$ cat config.mk
export PLATFORM = ihp-sg13g2
export DESIGN_NAME = brainhack_core
export DESIGN_NICKNAME = d
export VERILOG_FILES = /design/src/rtl/brainhack_core.sv
export SDC_FILE = /design/constraint.sdc
export NUM_CORES = 1
export LEC_CHECK = 0
export ABC_AREA = 1
export BUFFER_PORTS_ARGS = -buffer_cell sg13g2_buf_2
export CORE_ASPECT_RATIO = 1.5
export CORE_MARGIN = 17
export CORE_UTILIZATION = 60
export DETAILED_ROUTE_END_ITERATION = 8
export GPL_TIMING_DRIVEN = 0
export PLACE_DENSITY = 0.86
export SYNTH_ARGS = -nofsm -noshare
export SYNTH_HDL_FRONTEND = slang
export SYNTH_SLANG_ARGS = --single-unit
$ cat constraint.sdc
create_clock -name clock -period 4.59 [get_ports clock]
set_input_delay 0.918 -clock clock [delete_from_list [all_inputs] [get_ports clock]]
set_output_delay 0.918 -clock clock [all_outputs]
set_load 0.005 [all_outputs]
$ cat src/rtl/brainhack_core.sv
// brainhack_core
// Two-state (FETCH/EXEC) interpreter for a Brainfuck-style language that uses
// 3-bit opcodes. Every instruction takes exactly two clocks. The core drives
// three external memories: a tape RAM, a loop-return stack RAM and a program
// ROM. Each memory read is combinational. Each RAM write happens on the
// rising clock edge while the matching enable is high.
//
// Ports:
//   clock          rising-edge system clock
//   reset_n        asynchronous active-low reset
//   i_tape_data    tape cell at o_tape_addr
//   i_prgmem_data  ROM opcode at o_prgmem_addr
//   i_stack_data   stack entry at o_stack_addr
//   o_tape_in      tape write enable (EXEC only)
//   o_tape_addr    tape pointer TP
//   o_tape_data    tape write data
//   o_prgmem_addr  program counter PC
//   o_stack_in     stack write enable (EXEC only)
//   o_stack_addr   SP, or SP+1 while a push is in progress
//   o_stack_data   stack write data (PC of the '[')
module brainhack_core #(
  parameter int TAPE_ADDR_W  = 8,
  parameter int TAPE_DATA_W  = 8,
  parameter int PRG_ADDR_W   = 8,
  parameter int STACK_ADDR_W = 4,
  parameter int INSTR_W      = 3
) (
  input  logic                    clock,
  input  logic                    reset_n,
  input  logic [TAPE_DATA_W-1:0]  i_tape_data,
  input  logic [INSTR_W-1:0]      i_prgmem_data,
  input  logic [PRG_ADDR_W-1:0]   i_stack_data,
  output logic                    o_tape_in,
  output logic [TAPE_ADDR_W-1:0]  o_tape_addr,
  output logic [TAPE_DATA_W-1:0]  o_tape_data,
  output logic [PRG_ADDR_W-1:0]   o_prgmem_addr,
  output logic                    o_stack_in,
  output logic [STACK_ADDR_W-1:0] o_stack_addr,
  output logic [PRG_ADDR_W-1:0]   o_stack_data
);

  typedef enum logic {FETCH = 1'b0, EXEC = 1'b1} state_t;

  localparam logic [INSTR_W-1:0] OP_NOP  = 3'b000;
  localparam logic [INSTR_W-1:0] OP_INC_P = 3'b001;
  localparam logic [INSTR_W-1:0] OP_DEC_P = 3'b010;
  localparam logic [INSTR_W-1:0] OP_INC  = 3'b011;
  localparam logic [INSTR_W-1:0] OP_DEC  = 3'b100;
  localparam logic [INSTR_W-1:0] OP_HALT = 3'b101;
  localparam logic [INSTR_W-1:0] OP_OPEN = 3'b110;
  localparam logic [INSTR_W-1:0] OP_CLOSE = 3'b111;

  localparam logic [PRG_ADDR_W-1:0]   PC_ONE    = 1;
  localparam logic [TAPE_ADDR_W-1:0]  TP_ONE    = 1;
  localparam logic [TAPE_DATA_W-1:0]  DATA_ONE  = 1;
  localparam logic [STACK_ADDR_W-1:0] SP_ONE    = 1;
  localparam logic [STACK_ADDR_W:0]   DEPTH_ONE = 1;

  state_t                  state_reg, state_next;
  logic [PRG_ADDR_W-1:0]   pc_reg, pc_next;
  logic [TAPE_ADDR_W-1:0]  tp_reg, tp_next;
  logic [STACK_ADDR_W-1:0] sp_reg, sp_next;
  logic [INSTR_W-1:0]      ir_reg, ir_next;
  logic                    skip_reg, skip_next;
  // One bit wider than SP so a full stack's worth of nesting still fits.
  logic [STACK_ADDR_W:0]   depth_reg, depth_next;
  logic                    halted_reg, halted_next;
  logic                    zero;

  assign zero          = (i_tape_data == '0);
  assign o_tape_addr   = tp_reg;
  assign o_prgmem_addr = pc_reg;

  always_ff @(posedge clock or negedge reset_n) begin
    if (!reset_n) begin
      state_reg  <= FETCH;
      pc_reg     <= '0;
      tp_reg     <= '0;
      sp_reg     <= '0;
      ir_reg     <= '0;
      skip_reg   <= 1'b0;
      depth_reg  <= '0;
      halted_reg <= 1'b0;
    end else begin
      state_reg  <= state_next;
      pc_reg     <= pc_next;
      tp_reg     <= tp_next;
      sp_reg     <= sp_next;
      ir_reg     <= ir_next;
      skip_reg   <= skip_next;
      depth_reg  <= depth_next;
      halted_reg <= halted_next;
    end
  end

  always_comb begin
    state_next   = state_reg;
    pc_next      = pc_reg;
    tp_next      = tp_reg;
    sp_next      = sp_reg;
    ir_next      = ir_reg;
    skip_next    = skip_reg;
    depth_next   = depth_reg;
    halted_next  = halted_reg;
    o_tape_in    = 1'b0;
    o_tape_data  = i_tape_data;
    o_stack_in   = 1'b0;
    o_stack_addr = sp_reg;
    o_stack_data = pc_reg;

    // Once halted, nothing moves until reset: the core never leaves FETCH.
    if (!halted_reg) begin
      case (state_reg)
        FETCH: begin
          ir_next    = i_prgmem_data;
          state_next = EXEC;
        end
        EXEC: begin
          state_next = FETCH;
          pc_next    = pc_reg + PC_ONE;
          if (skip_reg) begin
            // Scanning forward for the matching ']': only brackets count.
            if (ir_reg == OP_OPEN) begin
              depth_next = depth_reg + DEPTH_ONE;
            end else if (ir_reg == OP_CLOSE) begin
              depth_next = depth_reg - DEPTH_ONE;
              if (depth_reg == DEPTH_ONE) skip_next = 1'b0;
            end
          end else begin
            case (ir_reg)
              OP_NOP:   ;
              OP_INC_P: tp_next = tp_reg + TP_ONE;
              OP_DEC_P: tp_next = tp_reg - TP_ONE;
              OP_INC: begin
                o_tape_in   = 1'b1;
                o_tape_data = i_tape_data + DATA_ONE;
              end
              OP_DEC: begin
                o_tape_in   = 1'b1;
                o_tape_data = i_tape_data - DATA_ONE;
              end
              OP_HALT: begin
                halted_next = 1'b1;
                pc_next     = pc_reg;
              end
              OP_OPEN: begin
                if (zero) begin
                  skip_next  = 1'b1;
                  depth_next = DEPTH_ONE;
                end else begin
                  // Push the address of this '[' into the next free slot.
                  o_stack_in   = 1'b1;
                  o_stack_addr = sp_reg + SP_ONE;
                  sp_next      = sp_reg + SP_ONE;
                end
              end
              default: begin // OP_CLOSE
                if (zero) begin
                  sp_next = sp_reg - SP_ONE;
                end else begin
                  // Resume at the instruction right after the matching '['.
                  pc_next = i_stack_data + PC_ONE;
                end
              end
            endcase
          end
        end
        default: state_next = FETCH;
      endcase
    end
  end

endmodule

* Word-level counts from Yosys, hierarchy flattened
Index checks and enable logic that the tools add are counted.
Storage, ports and cells: word-level logic and storage cells 87, bits in registers 31, output and inout bits 38, bits of input ports 21
Operators by class: mux-type cells 40, reductions and logical operators 16, eq/ne operators 9, $add $sub $neg 10, bitwise logic cells 4
Operators with widths (number):
- 8-bit case mux with 2 select lines | 3
- 8-bit 2-to-1 mux | 5
- 8-bit by 1-bit adder with 8-bit output (second input constant) | 4
- 5-bit 2-to-1 mux | 5
- 4-bit 2-to-1 mux | 6
- 1-bit 2-to-1 mux | 19
- 8-bit by 1-bit subtractor with 8-bit output (second input constant) | 2
- 3-bit equality test (second input constant) | 4
- 6-bit OR reduction | 2
- 5-bit AND reduction | 2
- 2-bit nonzero test | 5
- 8-bit logical NOT | 1
- 4-bit case mux with 2 select lines | 1
- 3-bit by 2-bit equality test with 1-bit output (second input constant) | 2
- 5-bit by 1-bit adder with 5-bit output (second input constant) | 1
- 5-bit by 1-bit equality test with 1-bit output (second input constant) | 1
- 5-bit by 1-bit subtractor with 5-bit output (second input constant) | 1
- 4-bit by 1-bit adder with 4-bit output (second input constant) | 1
- 1-bit inverter | 4
- 2-bit AND reduction | 2
- 4-bit AND reduction | 1
- 4-bit by 1-bit subtractor with 4-bit output (second input constant) | 1
- 3-bit by 1-bit equality test with 1-bit output (second input constant) | 1
- 3-bit logical NOT | 1
- 4 further kinds | 4

* Logic depth before layout (Yosys ltp)
Gate-level depths: netlist of run 1.
depth after elaboration 6, gate-level depth with buffers 14, gate-level depth less buffers 13

* Worst setup path after synthesis of run 1
No wires, ideal clock.
path kind input -> output, from input i_tape_data[1], to output o_tape_data[7], cell stages on the path 9, required time 3672 ps, path slack 2013 ps, buffers on the path 0, arrival 1659 ps, cells stage by stage xnor2_1 nand2_2 o21ai_1 nand2_1 o21ai_1 nand2_1 o21ai_1 nand3_1 xnor2_1
On the way: longest elaborated chain between the ends 5, elaborated cells on any way between the ends 6, those cells by class add/sub: 2; mux: 4
Ends and longest elaborated chain:
- start, declared | RTL line 30 | input logic [TAPE_DATA_W-1:0] i_tape_data,
- 8-bit by 1-bit subtractor with 8-bit output or 8-bit by 1-bit adder with 8-bit output (tied branches) | RTL line 140, 136
- 8-bit case mux with 2 select lines (*) | RTL line 130 | case (ir_reg)
- 8-bit 2-to-1 mux (*) | RTL line 121 | if (skip_reg) begin
- 8-bit 2-to-1 mux (*) | RTL line 113 | case (state_reg)
- 8-bit 2-to-1 mux (*) | RTL line 112 | if (!halted_reg) begin
- end, declared | RTL line 35 | output logic [TAPE_DATA_W-1:0] o_tape_data,
Every way passes the cells marked *; elsewhere a longest branch is shown, timed or not.

* Worst setup path after layout of run 1
Same ends and word-level chain as after synthesis.

==> summary.txt, run 1 <==
Outcome - finished, final reports clean
GR Util All Layers - 8.64%
Die span in y - 136 microns
Top Usage Layer GRT - Metal2
Max VDD drop - 4680 uV
Complex-gate fraction of the synthesized area - 13.4%
PortBufs - 58
Detailed placer's ending HPWL - 6730 microns
Post-CTS setup buffers - 0
Routed Antenna Nets - 0
Period minus WS final - 2910 ps
Diode count - 0
Most frequent CP cell - o21ai_1
Vias in the first global route - 2216
Largest area contributor in the netlist - dfrbpq_1
Mapped Nets - 360
Slew at the pin with the worst max-slew slack - 278 ps
Crit path buf inv count - 2
Fin crit share - 63.3%
Routed WL - 8240 microns
Quantity of hold-fixing buffers added after cts - 0
Starting Density - 62.7%
Power Total - 0.00134 W
Synth top area share - 36.4%
Core area - 0.00665 sq mm
Detailed Routing Iterations Pass 1 - 4
Final Max Slew Viols - 0
Pleak - 129 nW
Post-synthesis sequential area ratio - 36.4%
CP delay by family, top - simple AND/OR/NAND/NOR gates
First-pass GRT wire length - 13200 microns
Vias post-DR - 2347
GPL Wtd Cong - 0.526
CP Capture Type - output pin
Routing usage on Metal2 - 25.9%
Final hold viol count - 0
Synth Instances - 339
Fraction of synthesized cell area in xor and xnor cells - 11.5%
Clock root buffer - buf_4
Worst path required time - 3670 ps
Largest net degree at the start of global routing - 9
Simple-gate share of the synthesized area - 28.4%
Critical Path AT - 1990 ps
Ports - 59
Synthesized cell area - 0.00417 sq mm
Synth Warn # - 1
RSZ-0062 raised after global routing - false
Max stage delay on crit path - 130 ps
Rows - 26
Metal4 Use GR - 0.221%
Setup-failing EPs final - 0
Routed vias/inst - 5.60
Top cells by area, synth - dfrbpq_1 36%, nor2_1 8.4%, xnor2_1 8.4%, inv_1 7.8%, nand2_1 7.7%
Hold Crit Class - flop to flop
WS Path Type - primary input to output pin
CTS buffer count - 9
Post-synthesis mux area share - 0%
Worst skew pair latency - 220 ps
Post-CTS sizing - 0
Layout area overhead - 18.0%
Number of synthesized register bits - 31
Power Density - 272 mW/mm^2
Die area - 0.0139 sq mm
Library cells used by synthesis - 28
Setup TNS - 0 ps
H-Tree Depth - 3
Die W - 102 microns
Fillers - 347
DRT iter0 DRCs - 215
Ratio of cells with drive above 1 in the final layout - 18.6%
Clk slew on worst S/H paths - 40 ps
Peak Freq - 0.344 GHz
Largest family of logic cells by synthesized area - simple AND/OR/NAND/NOR gates
Max-Cap Viols - 0
Syn Area/Cell - 12.3 sq um
Clock Path Buffers - 2
Final #Nets - 441
Pins over their fanout limit - 0
Worst-path fanout max - 4
Metal3 Resource Use GR - 10.9%
Drt wl/cell - 19.7 microns
DRC violations left - 0
Slowest CP cell - xnor2_1
Crit start category - primary input
Antenna violations before repair - 0
Clock sink total - 31
Worst-path cell chain - buf_2, xnor2_1, nand2_2, o21ai_1, nand2_1, o21ai_1, nand2_1, o21ai_1, nand3_1, xnor2_1, buf_2
CTS tree - built
GRT Residual Overflow - 0
Clock Skew - 2.38 ps
Tapcell Cnt - 0
Slew headroom - 88.9%
==> final timing paths <==
check | startpoint | end | slack [ps] | cells after the start
hold / removal | sp_reg[3] | sp_reg[3] | 300 | 1
setup / recovery | i_tape_data[1] | o_tape_data[7] | 1680 | 11
hold reg to reg | sp_reg[3] | sp_reg[3] | 300 | 1
min in group asynchronous | reset_n | o_tape_addr[7] | 1050 | 2
setup reg to reg | ir_reg[2] | o_tape_addr[7] | 2950 | 15
max in group asynchronous | reset_n | ir_reg[0] | 2990 | 4
==> through the flow <==
stage,util [%],hold WS (ps),std cells,cell area [sq um],worst slack [ps]
after CTS,73.9,303,419,4920,1710
after global routing,73.9,316,419,4920,1570
after global placement,70.6,281,397,4700,1760
after detailed placement,71.9,293,409,4780,1710
after floorplan,-,270,339,4170,2010
final,73.9,301,419,4920,1680
==> logic make-up (layout without fill, tap and decap cells) <==
logic type	Yosys count	in the layout
simple gates	144	144
buf+inv	73	153
xor+xnor	33	33
flops	31	31
compound gates	58	58
==> layout make-up <==
| type | count | area (sq um) | share of cell area (%) |
|---|---|---|---|
| inverters | 62 | 341 | 6.93 |
| repair buffers | 70 | 613 | 12.5 |
| clock inverters | 1 | 5.44 | 0.111 |
| clock buffers | 9 | 131 | 2.66 |
| multi-input cells | 235 | 2220 | 45.1 |
| plain buffers | 11 | 88.9 | 1.81 |
| flip-flops and latches | 31 | 1520 | 30.9 |
==> worst register-to-register path, stage by stage, from the launching register on <==
cell	delay, ps
dfrbpq_1	250
inv_1	100
nand3_1	60
buf_4	100
buf_1	160
nand2_1	100
a21oi_1	120
nand2_1	90
nand3_1	50
nand2_1	100
nand3_1	80
nand3_1	110
nand2_1	50
nand2_1	50
nand3_1	50
nand2_1	40
==> cells in the mapped netlist <==
library cell	instances
nand3_1	19
nor2_1	48
a221oi_1	1
xor2_1	9
xnor2_1	24
and2_1	1
nor2b_1	3
a21oi_1	25
nand3b_1	3
nor2_2	1
and3_1	2
buf_1	9
nor4_1	1
nor4_2	1
buf_2	1
dfrbpq_1	31
a21oi_2	1
a22oi_1	5
inv_2	2
nor3_1	10
buf_4	1
nand2_1	44
nand2_2	4
nand2b_1	5
o21ai_1	23
inv_1	60
nand4_1	2
a21o_1	3
==> cells in the final DEF, fill, tap and decap left out, drive strengths merged, types with 5 or more instances in the layout <==
cell type | synthesis | final
buf | 11 | 90
inv | 62 | 63
nor2 | 49 | 49
nand2 | 48 | 48
dfrbpq | 31 | 31
a21oi | 26 | 26
xnor2 | 24 | 24
o21ai | 23 | 23
nand3 | 19 | 19
nor3 | 10 | 10
xor2 | 9 | 9
a22oi | 5 | 5
nand2b | 5 | 5
==> per-layer routing <==
layer,up-vias,wire (microns)
Metal5,-,19
Metal4,3,612
Metal3,84,3090
Metal2,1005,4510
Metal1,1255,-
==> report_power, final <==
part	internal [W]	switching, W
Combinational	0.000262	0.000321
Clock	0.0000722	0.0000625
Sequential	0.000537	0.0000814
(Power assumes the default switching activity.)
==> run 2: changes to the inputs <==
- CORE_UTILIZATION: 60 -> 50
- PLACE_DENSITY: 0.86 -> 0.76
- clock period: 4.59 -> 2.6 ns (I/O delays scaled with it)
==> run 2 against run 1 <==
Net effect:
- combinational power increased by 73%
- design area unchanged
- final cell count unchanged
- clock power increased by 76%
- power increased by 75%
- sequential power increased by 76%
- clock skew increased by 0.93 ps
- setup slack got worse by 1400 ps
- hold slack got worse by 11 ps
- sequential share of layout area unchanged
- non-clock buffer count unchanged
- critical path type is now flop to output pin
- largest cell class unchanged
- largest power group unchanged
- highest routed layer is now Metal4
==> summary.txt, run 2 (same netlist as run 1, synthesis figures left out) <==
Worst skew pair latency - 220 ps
Routed Antenna Nets - 0
Worst-case hold slack - 290 ps
Fillers - 450
CP Launch Point - ir_reg[1]
CTS buffer count - 9
Crit start category - flop
Max VDD drop - 5960 uV
Detailed placer's ending HPWL - 6510 microns
Slew at the pin with the worst max-slew slack - 321 ps
R2R depth - 15
Tapcell Cnt - 0
Antenna violations before repair - 0
Power Density - 476 mW/mm^2
Slowest CP cell - dfrbpq_1
Quantity of hold-fixing buffers added after cts - 0
Peak Freq - 0.427 GHz
Slew headroom - 87.2%
Outcome - finished, final reports clean
Period minus WS final - 2340 ps
Setup-failing EPs final - 0
Ports - 59
Layout area overhead - 18.0%
Final hold viol count - 0
DRC violations left - 0
Rows - 29
First-pass GRT wire length - 13100 microns
CP Capture Type - output pin
Largest net degree at the start of global routing - 9
R2R Setup Slk - 1000 ps
Clock Path Buffers - 2
Ratio of cells with drive above 1 in the final layout - 18.6%
Worst r2r src - ir_reg[2]
RSZ-0062 raised after global routing - false
Post-CTS sizing - 0
Detailed Routing Iterations Pass 1 - 4
Pleak - 223 nW
Register Area - 0.00152 sq mm
Clock root buffer - buf_4
Placed insts - 409
Vias post-DR - 2270
Cell Count, Final, Fillers Out - 419
H-Tree Depth - 3
Pins over their fanout limit - 0
Drt wl/cell - 18.5 microns
WS Path Type - flop to output pin
GPL Wtd Cong - 0.513
Commonest non-fill, non-tap cell in the layout - inv_1
Die area - 0.0158 sq mm
Routed vias/inst - 5.42
Fin crit share - 90.1%
Area of the multi-input gates - 0.00222 sq mm
PortBufs - 58
Hold Crit Class - flop to flop
Max stage delay on crit path - 230 ps
Max-Cap Viols - 0
Reg2reg end - o_tape_addr[7]
Vias in the first global route - 2286
Worst path required time - 2080 ps
DRT iter0 DRCs - 133
Hold-critical path depth - 1
Starting Density - 51.5%
CP Capture Point - o_tape_data[7]
Fin util - 60.7%
Die W - 109 microns
Setup TNS - 0 ps
Clk slew on worst S/H paths - 40 ps
Final #Nets - 441
Diode count - 0
Die span in y - 146 microns
Worst-path fanout max - 8
Final Max Slew Viols - 0
Clock Skew - 3.31 ps
GR Util All Layers - 7.16%
Routed WL - 7740 microns
Commonest non-fill, non-tap cells in the layout - 61 x inv_1, 59 x buf_2, 48 x nor2_1
Post-CTS setup buffers - 0
Worst-path cell chain - nor2_2, nand2_2, buf_1, xnor2_1, nand2_2, o21ai_1, nand2_1, o21ai_1, nand2_1, o21ai_1, nand3_1, xnor2_1, buf_2
GRT Residual Overflow - 0
Clock sink total - 31
Core area - 0.00810 sq mm
Critical Path AT - 1820 ps
Most frequent CP cell - o21ai_1
CTS tree - built
==> run 2: cell counts in the layout (fill, tap and decap cells not counted) <==
No cell type changed its count.
==> run 2: how the worst min path moves through the flow <==
stage / endpoint / from / slack [ps]
after global placement: sp_reg[3] / sp_reg[3] / 280
after global routing: sp_reg[3] / sp_reg[3] / 310
final: sp_reg[3] / sp_reg[3] / 290
after CTS: sp_reg[3] / sp_reg[3] / 300
after detailed placement: sp_reg[3] / sp_reg[3] / 290
after floorplan: sp_reg[3] / sp_reg[3] / 270
==> run 2: worst max-delay path: cells and delay by family (launching register included) <==
family / cells / cell delay [ps]
buffers and inverters: 2 / 270
xor gates and xnor gates: 2 / 270
DFF: 1 / 230
and+or+nand+nor: 6 / 570
AOI/OAI and AO/OA: 3 / 250
==> run 2: power breakdown <==
group          switching, W  internal [W]
logic              0.000548      0.000462
clock network      0.000110      0.000127
registers          0.000144      0.000948
total              0.000802       0.00154
==> run 2: area by class of cell <==
type	count	area share [%]
plain buffers	11	1.81
clock inverters	1	0.111
repair buffers	70	12.5
inverters	62	6.93
multi-input cells	235	45.1
flip-flops and latches	31	30.9
clock buffers	9	2.66
==> run 2: through the flow <==
| step | power [W] | cell area [sq um] | worst slack, ps |
|---|---|---|---|
| final | 0.00234 | 4920 | 258 |
| after global routing | 0.00253 | 4920 | 68.1 |
| after CTS | 0.00236 | 4920 | 269 |
| after detailed placement | 0.00212 | 4780 | 510 |
| after global placement | 0.00206 | 4700 | 552 |
| after floorplan | 0.00176 | 4170 | 819 |
==> run 2: metal layers <==
metal   up-vias  global-route usage (%)  share of wire (%)  routed length [microns]
Metal1     1255                       -                  -                        -
Metal2      964                    20.4                 57                     4430
Metal3       51                    9.33                 38                     2980
Metal4        0                   0.612                4.4                      340
Metal5        -                       0                  0                        0
==> run 3: changes to the inputs <==
--- a/config.mk
+++ b/config.mk
@@ -10,3 +10,3 @@
 export CORE_ASPECT_RATIO = 1.5
-export CORE_MARGIN = 17
+export CORE_MARGIN = 22
 export CORE_UTILIZATION = 50
==> constraint.sdc (replaced) <==
create_clock -name clock -period 2.6 [get_ports clock]
set_input_delay 0 -clock clock [delete_from_list [all_inputs] [get_ports clock]]
set_output_delay 0 -clock clock [all_outputs]
set_load 0.005 [all_outputs]
==> run 3 against run 2 <==
Net effect:
- flip-flop and latch count stayed put
- register-to-register slack worse by 40 ps
- count of clock-buffer cells in the layout stayed put
- via count is 1.3% higher
- wire length is 9.5% higher
- clock skew hardly changed
- clock power is 2% higher
- first-iteration DRC count is 4.5% lower
- global-route usage is 0.53 points lower
- final cell count is 0.95% higher
- design area is 1.5% higher
- core utilization is 0.52 points higher
- critical path type unchanged
- largest power group unchanged
==> summary.txt, run 3 (same netlist as run 1, synthesis figures left out) <==
CTS tree - built
Max-Cap Viols - 0
Routed WL - 8480 microns
Routed vias/inst - 5.44
First-pass GRT wire length - 13400 microns
Reg2reg end - o_tape_addr[7]
Worst skew pair latency - 220 ps
Detailed Routing Iterations Pass 1 - 4
Crit start category - flop
Slowest CP cell - dfrbpq_1
RSZ-0062 raised after global routing - false
Final hold viol count - 0
Pins over their fanout limit - 0
Routed Antenna Nets - 0
Clock root buffer - buf_4
Metal2 Wirelength - 4820 microns
Clock Path Buffers - 2
Final #Nets - 445
Max stage delay on crit path - 220 ps
Placed insts - 408
GR Util All Layers - 6.63%
Fin crit share - 68.8%
Worst-case hold slack - 71.9 ps
Post-DP Area - 0.00478 sq mm
Clock Skew - 3.43 ps
Pint - 0.00154 W
Largest net degree at the start of global routing - 9
Final Max Slew Viols - 0
R2R depth - 14
WS Path Type - flop to output pin
Hold-critical path depth - 5
Post-CTS sizing - 0
Critical Path AT - 1790 ps
Clock Power Share - 10.2%
Metal4 routed WL - 223 microns
Period minus WS final - 1790 ps
Switching share of total power - 34.6%
Ports - 59
DRT iter0 DRCs - 127
P_sw - 0.000816 W
CP delay by family, top - simple AND/OR/NAND/NOR gates
Slew at the pin with the worst max-slew slack - 289 ps
Drt wl/cell - 20.0 microns
Worst-path fanout max - 8
Worst-path cell chain - nor2_2, nand2_2, buf_1, xnor2_1, nand2_2, o21ai_1, nand2_1, o21ai_1, nand2_1, o21ai_1, nand3_1, xnor2_1, buf_2
Pleak - 220 nW
Hold Crit Class - primary input to flop
Rows - 29
Layout area overhead - 19.8%
Power Density - 472 mW/mm^2
GRT Residual Overflow - 0
Commonest non-fill, non-tap cell in the layout - inv_1
Antenna violations before repair - 0
Core area - 0.00816 sq mm
Peak Freq - 0.559 GHz
Detailed placer's ending HPWL - 6950 microns
Worst Setup Slack, final - 811 ps
Setup-failing EPs final - 0
Place WS - 974 ps
Crit path buf inv count - 2
Min-delay src - i_stack_data[5]
Max Used Layer - Metal4
Clk slew on worst S/H paths - 40 ps
Vias in the first global route - 2167
Clock sink total - 31
Combinational power share - 43.5%
Quantity of hold-fixing buffers added after cts - 5
Outcome - finished, final reports clean
Most frequent CP cell - o21ai_1
GPL Wtd Cong - 0.540
Max VDD drop - 5990 uV
Starting Density - 51.1%
Seq pwr share - 46.3%
CTS buffer count - 9
Worst path required time - 2600 ps
Die area - 0.0185 sq mm
PortBufs - 58
Endpoint, Worst Hold - o_prgmem_addr[5]
CP Capture Type - output pin
Metal3 WL - 3440 microns
Cell Count, Final, Fillers Out - 423
Vias post-DR - 2300
Ratio of cells with drive above 1 in the final layout - 18.4%
Die W - 119 microns
Setup TNS - 0 ps
Tapcell Cnt - 0
Slew headroom - 88.5%
Die span in y - 156 microns
Post-layout instance area - 0.00499 sq mm
Worst r2r src - ir_reg[2]
DRC violations left - 0
R2R Setup Slk - 960 ps
Post-CTS setup buffers - 0
H-Tree Depth - 3
Commonest non-fill, non-tap cells in the layout - 61 x inv_1, 59 x buf_2, 48 x nor2_1
Diode count - 0
## run 3: cell types whose count changed in the layout (fill, tap and decap cells not counted), sizes merged
cell / delta
dlygate4sd3: +5
buf: -1
## run 3: worst max-delay path by stage
stage / start / to / slack (ps) / cells after the start
floorplan: ir_reg[2] / o_tape_addr[7] / 1360 / 14
global placement: ir_reg[2] / o_prgmem_addr[6] / 1170 / 7
detailed placement: ir_reg[2] / o_tape_addr[7] / 970 / 15
CTS: ir_reg[1] / o_tape_data[7] / 790 / 13
global route: ir_reg[1] / o_tape_data[7] / 570 / 13
finish: ir_reg[1] / o_tape_data[7] / 810 / 13
## run 3: area by class of cell
| cell class | instances | area (sq um) |
|---|---|---|
| fillers | 460 | 3160 |
| multi-input cells | 235 | 2220 |
| flip-flops and latches | 31 | 1520 |
| repair buffers | 74 | 688 |
| inverters | 62 | 341 |
| clock buffers | 9 | 131 |
| plain buffers | 11 | 88.9 |
| clock inverters | 1 | 5.44 |
## run 3: stage by stage
step           util, %  total power, W
2_1_floorplan        -         0.00176
3_3_place_gp      57.6         0.00207
3_5_place_dp      58.6         0.00212
4_1_cts           61.2         0.00238
5_1_grt           61.2         0.00254
6_report          61.2         0.00236
## run 3: power by group through the flow
stage	clock network [W]	logic, W	registers [W]
3_3_place_gp	0	0.000977	0.00109
4_1_cts	0.000250	0.00103	0.00109
5_1_grt	0.000270	0.00115	0.00112
6_report	0.000241	0.00103	0.00109
3_5_place_dp	0	0.00103	0.00110
2_1_floorplan	0	0.000691	0.00107
## run 3: worst reg2reg max path: stages, from the launching register on
cell and delay, ps:
dfrbpq_1 250, inv_1 110, nand3_1 70, buf_4 110
buf_1 160, nand2_1 100, a21oi_1 130, nand2_1 90
nand3_1 50, nand2_1 100, nand3_1 70, nand3_1 100
nand3_1 60, nand3_1 80, nand2_1 40
## run 3: per-layer routing
layer   GRT usage (%)  up-vias
Metal1              -     1268
Metal2           18.7      990
Metal3           9.10       42
Metal4              0        0
Metal5              0        -
